===== config.mk =====
export PLATFORM = ihp-sg13g2
export DESIGN_NAME = fir_mac_sequencer
export DESIGN_NICKNAME = d
export VERILOG_FILES = /design/src/rtl/fir_seq_pkg.sv /design/src/rtl/fir_coef_bank.sv /design/src/rtl/fir_mac_sequencer.sv
export SDC_FILE = /design/constraint.sdc
export NUM_CORES = 1
export LEC_CHECK = 0
export ABC_AREA = 1
export BUFFER_PORTS_ARGS = -buffer_cell sg13g2_buf_2
export CORE_MARGIN = 20
export CORE_UTILIZATION = 57
export CTS_BUF_LIST = sg13g2_buf_8
export DETAILED_ROUTE_END_ITERATION = 16
export PLACE_DENSITY = 0.82
export SLEW_MARGIN = 40
export SYNTH_ARGS = -nofsm -noshare
export SYNTH_HDL_FRONTEND = slang
export SYNTH_SLANG_ARGS = --single-unit

===== constraint.sdc =====
create_clock -name clk -period 1.4 [get_ports clk]
set_input_delay 0 -clock clk [delete_from_list [all_inputs] [get_ports clk]]
set_output_delay 0 -clock clk [all_outputs]
set_load 0.005 [all_outputs]

===== src/rtl/fir_seq_pkg.sv =====
// Shared types and width helpers for the time-multiplexed FIR MAC sequencer.
package fir_seq_pkg;

    typedef enum logic [1:0] {
        IDLE = 2'd0,
        MAC  = 2'd1,
        OUT  = 2'd2
    } state_e;

    localparam int DW_DEF   = 4;
    localparam int TAPS_DEF = 4;

    // A single tap would still need one address bit to keep the ports legal.
    function automatic int aw_f(input int taps);
        return (taps > 1) ? $clog2(taps) : 1;
    endfunction

    // Sum of TAPS full-width products never exceeds this width.
    function automatic int accw_f(input int dw, input int taps);
        return 2 * dw + aw_f(taps);
    endfunction

endpackage


===== src/rtl/fir_coef_bank.sv =====
// TAPS x DW coefficient register file: async clear, enable-gated write, combinational read.
module fir_coef_bank
    import fir_seq_pkg::*;
#(
    parameter int DW   = DW_DEF,
    parameter int TAPS = TAPS_DEF,
    parameter int AW   = aw_f(TAPS)
) (
    input  logic          clk,
    input  logic          rst,
    input  logic          wr_en,
    input  logic [AW-1:0] wr_addr,
    input  logic [DW-1:0] wr_data,
    input  logic [AW-1:0] rd_addr,
    output logic [DW-1:0] rd_data
);

    logic [DW-1:0] coef_q [TAPS];

    always_ff @(posedge clk or posedge rst) begin
        if (rst) begin
            for (int k = 0; k < TAPS; k++) begin
                coef_q[k] <= '0;
            end
        end else if (wr_en) begin
            for (int k = 0; k < TAPS; k++) begin
                if (wr_addr == AW'(k)) begin
                    coef_q[k] <= wr_data;
                end
            end
        end
    end

    assign rd_data = coef_q[rd_addr];

endmodule


===== src/rtl/fir_mac_sequencer.sv =====
// FIR controller sharing one external signed multiplier across all taps.
// Optional macro FIR_SEQ_SAT_EN: saturate the output and add the sat flag.
module fir_mac_sequencer
    import fir_seq_pkg::*;
#(
    parameter int DW   = DW_DEF,
    parameter int TAPS = TAPS_DEF,
    parameter int AW   = aw_f(TAPS),
    parameter int ACCW = accw_f(DW, TAPS)
) (
    input  logic            clk,
    input  logic            rst,
    input  logic            in_valid,
    output logic            in_ready,
    input  logic [DW-1:0]   in_data,
    input  logic            coef_we,
    input  logic [AW-1:0]   coef_addr,
    input  logic [DW-1:0]   coef_data,
    output logic [DW-1:0]   mul_a,
    output logic [DW-1:0]   mul_b,
    input  logic [2*DW-1:0] mul_p,
    output logic            out_valid,
    input  logic            out_ready,
    output logic [2*DW-1:0] out_data,
    output logic            busy
`ifdef FIR_SEQ_SAT_EN
    ,
    output logic            sat
`endif
);

    state_e          state_q, state_d;
    logic [AW-1:0]   idx_q, idx_d;
    logic [ACCW-1:0] acc_q, acc_d;
    logic [DW-1:0]   x_q [TAPS];
    logic            shift_en;
    logic            coef_wr_en;
    logic [DW-1:0]   coef_rd;

    fir_coef_bank #(
        .DW   (DW),
        .TAPS (TAPS),
        .AW   (AW)
    ) u_coef_bank (
        .clk     (clk),
        .rst     (rst),
        .wr_en   (coef_wr_en),
        .wr_addr (coef_addr),
        .wr_data (coef_data),
        .rd_addr (idx_q),
        .rd_data (coef_rd)
    );

    always_ff @(posedge clk or posedge rst) begin
        if (rst) begin
            state_q <= IDLE;
            idx_q   <= '0;
            acc_q   <= '0;
        end else begin
            state_q <= state_d;
            idx_q   <= idx_d;
            acc_q   <= acc_d;
        end
    end

    always_ff @(posedge clk or posedge rst) begin
        if (rst) begin
            for (int k = 0; k < TAPS; k++) begin
                x_q[k] <= '0;
            end
        end else if (shift_en) begin
            x_q[0] <= in_data;
            for (int k = 1; k < TAPS; k++) begin
                x_q[k] <= x_q[k-1];
            end
        end
    end

    always_comb begin
        state_d    = state_q;
        idx_d      = idx_q;
        acc_d      = acc_q;
        in_ready   = 1'b0;
        out_valid  = 1'b0;
        busy       = 1'b0;
        mul_a      = '0;
        mul_b      = '0;
        shift_en   = 1'b0;
        coef_wr_en = 1'b0;
        case (state_q)
            IDLE: begin
                in_ready   = 1'b1;
                // Writes only land here so one result never mixes two coefficient sets.
                coef_wr_en = coef_we;
                if (in_valid) begin
                    shift_en = 1'b1;
                    acc_d    = '0;
                    idx_d    = '0;
                    state_d  = MAC;
                end
            end
            MAC: begin
                busy  = 1'b1;
                mul_a = x_q[idx_q];
                mul_b = coef_rd;
                acc_d = acc_q + {{(ACCW-2*DW){mul_p[2*DW-1]}}, mul_p};
                idx_d = idx_q + 1'b1;
                if (idx_q == AW'(TAPS-1)) begin
                    idx_d   = '0;
                    state_d = OUT;
                end
            end
            OUT: begin
                busy      = 1'b1;
                out_valid = 1'b1;
                if (out_ready) begin
                    state_d = IDLE;
                end
            end
            default: begin
                state_d = IDLE;
            end
        endcase
    end

`ifdef FIR_SEQ_SAT_EN
    logic ovf_hi, ovf_lo;

    // Overflow when the bits above the output sign are not a sign extension of it.
    assign ovf_hi = !acc_q[ACCW-1] && (acc_q[ACCW-2:2*DW-1] != '0);
    assign ovf_lo =  acc_q[ACCW-1] && (acc_q[ACCW-2:2*DW-1] != '1);
    assign sat    = out_valid && (ovf_hi || ovf_lo);

    always_comb begin
        out_data = '0;
        if (out_valid) begin
            if (ovf_hi) begin
                out_data = {1'b0, {(2*DW-1){1'b1}}};
            end else if (ovf_lo) begin
                out_data = {1'b1, {(2*DW-1){1'b0}}};
            end else begin
                out_data = acc_q[2*DW-1:0];
            end
        end
    end
`else
    logic acc_unused;

    assign acc_unused = ^acc_q[ACCW-1:2*DW];
    assign out_data   = out_valid ? acc_q[2*DW-1:0] : '0;
`endif

endmodule


# ---- Yosys cells after proc, flatten, opt, wreduce, memory -nomap -nowiden
# Cells that the tools add are included.
dict set report word_totals {
  elab_cells 58
  out_inout_bits 19
  ff_bits 46
}
dict set report classes {
  n_addsub 2
  bitwise_logic 1
  reduce_logical 10
  eq_ne 9
  mux 24
  magnitude_cmp 1
}
# cell count
set ops {}
lappend ops {{2-to-1 mux 4 bit} 6}
lappend ops {{one-hot mux 10 bit (2 select lines)} 1}
lappend ops {{binary-select mux 4 bit (select 2 bit)} 2}
lappend ops {{adder 10 bit} 1}
lappend ops {{2-to-1 mux 10 bit} 1}
lappend ops {{2-to-1 mux 2 bit} 5}
lappend ops {{AND reduction 2 bit} 5}
lappend ops {{== test 2 bit, second input constant} 4}
lappend ops {{2-to-1 mux 8 bit} 1}
lappend ops {{2-to-1 mux 1 bit} 6}
lappend ops {{!= test 2 bit, second input constant} 3}
lappend ops {{one-hot mux 2 bit (3 select lines)} 1}
lappend ops {{== test 2 x 1 -> 1 bit, second input constant} 2}
lappend ops {{logical NOT 2 bit} 2}
lappend ops {{one-hot mux 2 bit (2 select lines)} 1}
lappend ops {{greater-or-equal comparator 3 bit, second input constant} 1}
lappend ops {{NOT 2 -> 3 bit} 1}
lappend ops {{AND reduction 3 bit} 1}
lappend ops {{adder 2 x 1 -> 2 bit, second input constant} 1}
lappend ops {{nonzero test 2 bit} 1}
lappend ops {{OR reduction 2 bit} 1}

# ---- Longest topological paths before layout
# Gate-level depths: netlist (run 1).
dict set report depth {
  depth_word 5
  depth_mapped 15
}

# ---- By module
# A second synthesis (run 1) with hierarchy kept.
dict set report unflattened {
  cells_unflattened 292
  hier_area_um2 4314.6
}
# module instances cells_each seq_area_each_um2 area_each_um2
set modules_own_cells {}
lappend modules_own_cells {fir_mac_sequencer 1 176 1371.7 2707.0}
lappend modules_own_cells {fir_coef_bank 1 116 783.8 1607.6}

# ---- Worst setup path before layout (run 1)
# OpenSTA, ideal clock, no wires.
dict set report synth_timing {
  kind {register to register}
  start {reg acc_q[0]}
  end {reg acc_q[7]}
  period_less_slack_ns 1.079
  required_time_ns 1.283
  n_path_buf 0
  path_stages_with_launch 15
  t_arrival_ns 0.962
  setup_ns 0.117
  setup_slack_ns 0.321
  cell_sequence {dfrbpq_1 nand2_2 o21ai_1 nand2_1 nand2_2 nand2_2 nand2_2 nand2_2 nand2_2 nand2_2 nand2_2 nand2_2 nand3_1 nand3_1 nand2_1}
}
dict set report synth_via {
  elab_chain_len 2
}
# element line
set synth_lines {}
lappend synth_lines {{start, declared} fir_mac_sequencer.sv:34} ;# logic [ACCW-1:0] acc_q, acc_d;
lappend synth_lines {{start signal, assigned} fir_mac_sequencer.sv:58} ;# acc_q <= '0;
lappend synth_lines {{start signal, assigned} fir_mac_sequencer.sv:62} ;# acc_q <= acc_d;
lappend synth_lines {{adder 10 bit} fir_mac_sequencer.sv:106} ;# acc_d = acc_q + {{(ACCW-2*DW){mul_p[2*DW-1]}}, mul_p};
lappend synth_lines {{one-hot mux 10 bit (2 select lines)} fir_mac_sequencer.sv:90} ;# case (state_q)
# No other way between the ends.
# A chain may end at the register's enable or synchronous reset.

# ---- Final worst setup path (run 1)
# Ends and elaborated chain as after synthesis.

==> results of run 1 <==
[per-stage QoR]
stage	setup WS (ps)	area, µm²	hold WS [ps]
2_1_floorplan	321	4000	81.0
3_3_place_gp	271	4460	150
3_5_place_dp	243	4460	148
4_1_cts	224	4720	0.195
5_1_grt	77.7	4720	4.84
6_report	206	4720	6.76
[cell type report]
| cell class | count | area (µm²) |
|---|---|---|
| Timing Repair Buffer | 64 | 564 |
| Multi-Input combinational cell | 168 | 1590 |
| Clock inverter | 4 | 21.8 |
| Fill cell | 311 | 1910 |
| Sequential cell | 44 | 2160 |
| Inverter | 33 | 180 |
| Clock buffer | 9 | 212 |
[worst max-delay path: stages (launching register included)]
cell and delay (ps):
dfrbpq_1 200, nand2_2 60, o21ai_1 150, nand2_1 90
nand2_2 60, nand2_2 50, nand2_2 50, nand2_2 50
nand2_2 50, nand2_2 50, nand2_2 50, nand2_2 60
nand3_1 50, nand3_1 80, nand2_1 40
[where the power goes]
part,total (W),internal [W],switching (W)
combinational,0.00158,0.000655,0.000925
clock,0.000797,0.000480,0.000316
sequential,0.00280,0.00255,0.000240
[metal layers]
metal,track usage [%],vias up,wire (µm)
Metal1,-,1010,-
Metal4,0.395,0,303
Metal3,9.89,45,3090
Metal2,18.1,852,3920
Metal5,0,-,0
[layout by cell type, fill, tap and decap left out, types with 5 or more instances in the layout]
cell type / synthesis / layout
nand2_1: 37 / 37
dfrbpq_1: 44 / 44
nand3_1: 6 / 6
nor2_1: 21 / 21
buf_8: 0 / 9
mux2_1: 7 / 7
a221oi_1: 9 / 9
inv_1: 33 / 37
buf_1: 11 / 20
buf_2: 0 / 41
o21ai_1: 43 / 43
nand2_2: 11 / 11
a21oi_1: 21 / 21
xor2_1: 5 / 5
[flip-flops by register name, summed over array words and instances, names as in the netlist]
register / cells
u_coef_bank.coef_q: 16
x_q: 16
idx_q: 2
acc_q: 8
state_q: 2
[how the worst max path moves through the flow]
stage	start	to	slack [ps]	cells past startpoint
final	acc_q[0]	acc_q[7]	210	14
after detailed placement	acc_q[0]	acc_q[7]	240	15
after floorplan	acc_q[0]	acc_q[7]	320	14
after global placement	acc_q[0]	acc_q[7]	270	14
after CTS	acc_q[0]	acc_q[7]	220	14
after global routing	acc_q[0]	acc_q[7]	80	14
[cells by family after synthesis]
logic type	count (synthesis)	synth area share [%]
xor+xnor	6	2.17
compound gates	74	18.0
simple gates	81	16.3
buf+inv	44	6.48
flops	44	53.8
mux	7	3.17
==> flow_summary_export.csv, run 1 <==
group,metric,value,unit
critical_path,worstPathMaxFanout,3,
timing,report.final.setup_viol,0,
status,status,"completed",
yosys,synth_top_area_share,53.8,%
grt,grt_overflow,0,
drt,vias_per_cell,5.92,
worst_hold_path,hold_start,"in_data[3]",
timing,setup_tns,0,ps
worst_hold_path,worstHoldEndpoint,"x_q[15]",
grt,antenna_found_initial,0,
yosys,ys_seq_area_share,53.8,%
drt,drt_iter0_markers,58,
yosys,ys_types,17,
drt,drc,0,
yosys,synth_area_leader_cell,"dfrbpq_1",
timing,min_period,1190,ps
critical_path,cp_data_arrival_time,1250,ps
finish,n_antenna_cell,0,
finish,drive_gt1_share,19.9,%
clock_network,clk_pin_slew,30,ps
finish,area_delta_synth_final,17.9,%
drt,ant_nets,0,
placement,routabilityCongestion,0.496,
timing,clock_skew,3.74,ps
placement,dp_cells,307,
timing,drv_fanout,0,
timing,post-route-period-util,85.3,%
worst_hold_path,hp-class,"primary input to register",
clock_network,htree_levels,3,
timing,hold_violations,0,
clock_network,cts_buffers,9,
yosys,syn_avg_cell_area,15.6,µm²
yosys,ys_warn_count,1,
grt,grt_usage,6.81,%
power,total_power,0.00517,W
power,powerDensity,1090,nW/µm²
yosys,synth_cells,256,
clock_network,hold_buffers,2,
critical_path,r2r_slack,210,ps
drt,avgRoutedWirePerCell,22.7,µm
flow_run,cap_violations,0,
critical_path,cp-end-kind,"register",
power,ir_worst_vdd,6.64,mV
clock_network,post-cts-setup-buffer-count,0,
finish,finalNonFillerCells,322,
floorplanning,initial_core_util,60.4,%
drt,first_pass_iters,4,
clock_network,clkSinkCount,44,
floorplanning,n_tap_cell,0,
yosys,ys_ff_latch,44,
yosys,syn_nets,279,
yosys,dominantRegCellSynth,"dfrbpq_1",
yosys,synth_area,4000,µm²
power,p_leak,151,nW
yosys,yosysMostFrequentCell,"dfrbpq_1",
clock_network,cts_tree,"done",
floorplanning,die_area,15300,µm²
floorplanning,coreArea,6630,µm²
grt,grt_pass1_wl,11700,µm
floorplanning,io_pins,42,
grt,grt_pass1_vias,1898,
critical_path,critPathKind,"register to register",
critical_path,cp_data_required_time,1460,ps
placement,hpwl,5590,µm
placement,port_buffers,41,
floorplanning,num_rows,21,
critical_path,rr_worst_depth,14,
timing,tightestPinTransition,407,ps
grt,grt_start_max_net_pins,9,
finish,final_nets,343,
timing,slew_violations,0,
yosys,ys_top_cells_by_count,"dfrbpq_1, o21ai_1, nand2_1",
timing,maxSlewHeadroom,83.8,%
clock_network,clock_path_buffers,2,
drt,vias,1907,
floorplanning,die_y,124,µm
floorplanning,dieWidth,124,µm
drt,routed_wl,7320,µm
timing,fmax,837,MHz
timing,rsz0062_at_grt,"false",
critical_path,r2r-start,"acc_q[0]",
clock_network,cts_resized,0,
clock_network,insertion_delay,170,ps
yosys,synth_area_leaders,"dfrbpq_1, o21ai_1, nand2_1, a21oi_1, inv_1",
finish,fin_util,71.2,%
worst_hold_path,min_delay_path_depth,3,
critical_path,start_kind,"register",
critical_path,r2r-end,"acc_q[7]",
clock_network,cts_root_buffer,"buf_8",
(Power assumes the default switching activity.)
==> inputs of run 2 (changes only) <==
--- a/config.mk
+++ b/config.mk
@@ -7,6 +7,7 @@
 export LEC_CHECK = 0
 export ABC_AREA = 1
 export BUFFER_PORTS_ARGS = -buffer_cell sg13g2_buf_2
+export CORE_ASPECT_RATIO = 1.4
 export CORE_MARGIN = 20
 export CORE_UTILIZATION = 57
 export CTS_BUF_LIST = sg13g2_buf_8
==> run 2 against run 1 <==
  * Via count about the same
  * Critical path depth shrank 7
  * Routed wire length down 2.5%
  * Sequential power barely moved
  * Flip-flop and latch count unchanged
  * Final cell count fell by 0.62%
  * Non-clock buffer count decreased by 2
  * Total power fell by 0.15%
  * Maximum frequency shrank 5.6%
  * Global-route usage shrank 0.19 points
  * Combinational power is essentially flat
  * Critical path type is now register to primary output
  * Largest power group unchanged
==> flow_summary_export.csv, run 2 (synthesis gave the netlist of run 1 again) <==
group,metric,value,unit
floorplanning,initial_core_util,60.1,%
critical_path,cp_cell_sequence,"buf_1 > buf_1 > o21ai_1 > a21oi_1 > a221oi_1 > nor2_1 > buf_2",
critical_path,slowest_delay,270,ps
worst_hold_path,hp-class,"primary input to register",
clock_network,cts_tree,"done",
finish,final_cell_mix,"dfrbpq_1, buf_2, o21ai_1",
critical_path,critPathKind,"register to primary output",
critical_path,cp_data_required_time,1400,ps
clock_network,clkSinkCount,44,
timing,clock_skew,1.74,ps
clock_network,hold_buffers,2,
status,status,"completed",
floorplanning,die_y,139,µm
finish,reg_top3,"u_coef_bank.coef_q x16, x_q x16, acc_q x8",
timing,hold_violations,0,
clock_network,cts_buffers,9,
drt,first_pass_iters,4,
timing,setup_tns,0,ps
clock_network,post-cts-setup-buffer-count,0,
drt,drt_iter0_markers,106,
critical_path,crit_family,"buffers and inverters",
drt,ant_nets,0,
finish,regArea,2160,µm²
critical_path,worstPathMaxFanout,8,
grt,grt_usage,6.62,%
critical_path,worst_path_most_repeated_cell,"buf_1",
drt,routed_wl,7140,µm
clock_network,clock_path_buffers,2,
critical_path,start_kind,"register",
timing,maxSlewHeadroom,84.9,%
finish,area_delta_synth_final,17.5,%
critical_path,cp_data_arrival_time,1270,ps
critical_path,slowest_stage,"dfrbpq_1",
clock_network,cts_root_buffer,"buf_8",
grt,antenna_found_initial,0,
critical_path,cp_num_buf_inv,3,
grt,grt_overflow,0,
timing,report.final.setup_viol,0,
clock_network,cts_resized,0,
drt,avgRoutedWirePerCell,22.3,µm
placement,port_buffers,41,
floorplanning,die_area,15400,µm²
timing,post-route-period-util,90.4,%
floorplanning,dieWidth,111,µm
floorplanning,n_tap_cell,0,
clock_network,htree_levels,3,
placement,hpwl,5560,µm
timing,min_period,1270,ps
finish,multi_input_area,1590,µm²
floorplanning,io_pins,42,
drt,drc,0,
power,powerDensity,1100,nW/µm²
power,ir_worst_vdd,7.14,mV
floorplanning,num_rows,25,
drt,vias,1906,
drt,vias_per_cell,5.96,
timing,slew_violations,0,
floorplanning,coreArea,6670,µm²
timing,hold_slack,7.16,ps
timing,drv_fanout,0,
grt,grt_pass1_wl,11200,µm
clock_network,insertion_delay,170,ps
power,p_leak,147,nW
finish,fill_cells,342,
finish,drive_gt1_share,20.6,%
timing,fmax,790,MHz
grt,grt_pass1_vias,1846,
critical_path,cp-end-kind,"primary output",
placement,routabilityCongestion,0.495,
timing,tightestPinTransition,379,ps
finish,final_nets,341,
flow_run,cap_violations,0,
finish,n_antenna_cell,0,
timing,rsz0062_at_grt,"false",
grt,grt_start_max_net_pins,9,
clock_network,clk_pin_slew,30,ps
## run 2: changes by cell type in the layout (fill, tap and decap cells not counted)
| cell | change |
|---|---|
| buf_2 | +3 |
| buf_4 | -1 |
| buf_1 | -4 |
## run 2: metrics by stage
step | area (µm²) | cells | power (W) | setup slack [ps] | utilization (%)
after floorplan | 4000 | 256 | 0.00382 | 321 | -
after global placement | 4440 | 305 | 0.00429 | 274 | 66.6
after detailed placement | 4440 | 305 | 0.00436 | 218 | 66.6
after CTS | 4710 | 320 | 0.00518 | 131 | 70.6
after global routing | 4710 | 320 | 0.00546 | 23.3 | 70.6
final | 4710 | 320 | 0.00516 | 134 | 70.6
## run 2: final cells by class
| cell class | count | area share, % |
|---|---|---|
| Sequential cell | 44 | 45.8 |
| Clock buffer | 9 | 4.51 |
| Multi-Input combinational cell | 168 | 33.8 |
| Inverter | 33 | 3.82 |
| Clock inverter | 4 | 0.463 |
| Timing Repair Buffer | 62 | 11.6 |
## run 2: worst reg2reg max path: cells and delay by family (launching register included)
kind	cells	stage delay, ps
flops	1	200
simple gates	13	760
compound gates	1	150
## run 2: where the power goes
group	switching, W	internal [W]	total (W)
Sequential	0.000240	0.00255	0.00279
Combinational	0.000925	0.000652	0.00158
Clock	0.000311	0.000480	0.000791
## run 2: path summary, 6_finish.rpt
path,start,endpoint,slack (ps),depth (start not counted)
worst max-delay path,idx_q[0],mul_b[0],130,7
min in group asynchronous,rst,acc_q[0],130,2
worst min register to register,u_coef_bank.coef_q[7],u_coef_bank.coef_q[7],290,2
max in group asynchronous,rst,x_q[1],800,4
worst min-delay path,in_data[3],x_q[15],7,3
worst max register to register,acc_q[0],acc_q[7],180,14
## run 2: layer usage
metal,track usage (%),vias to the layer above,wire [µm]
Metal5,0,-,0
Metal3,8.63,43,2610
Metal4,0.0622,0,210
Metal1,-,1010,-
Metal2,19.2,853,4310
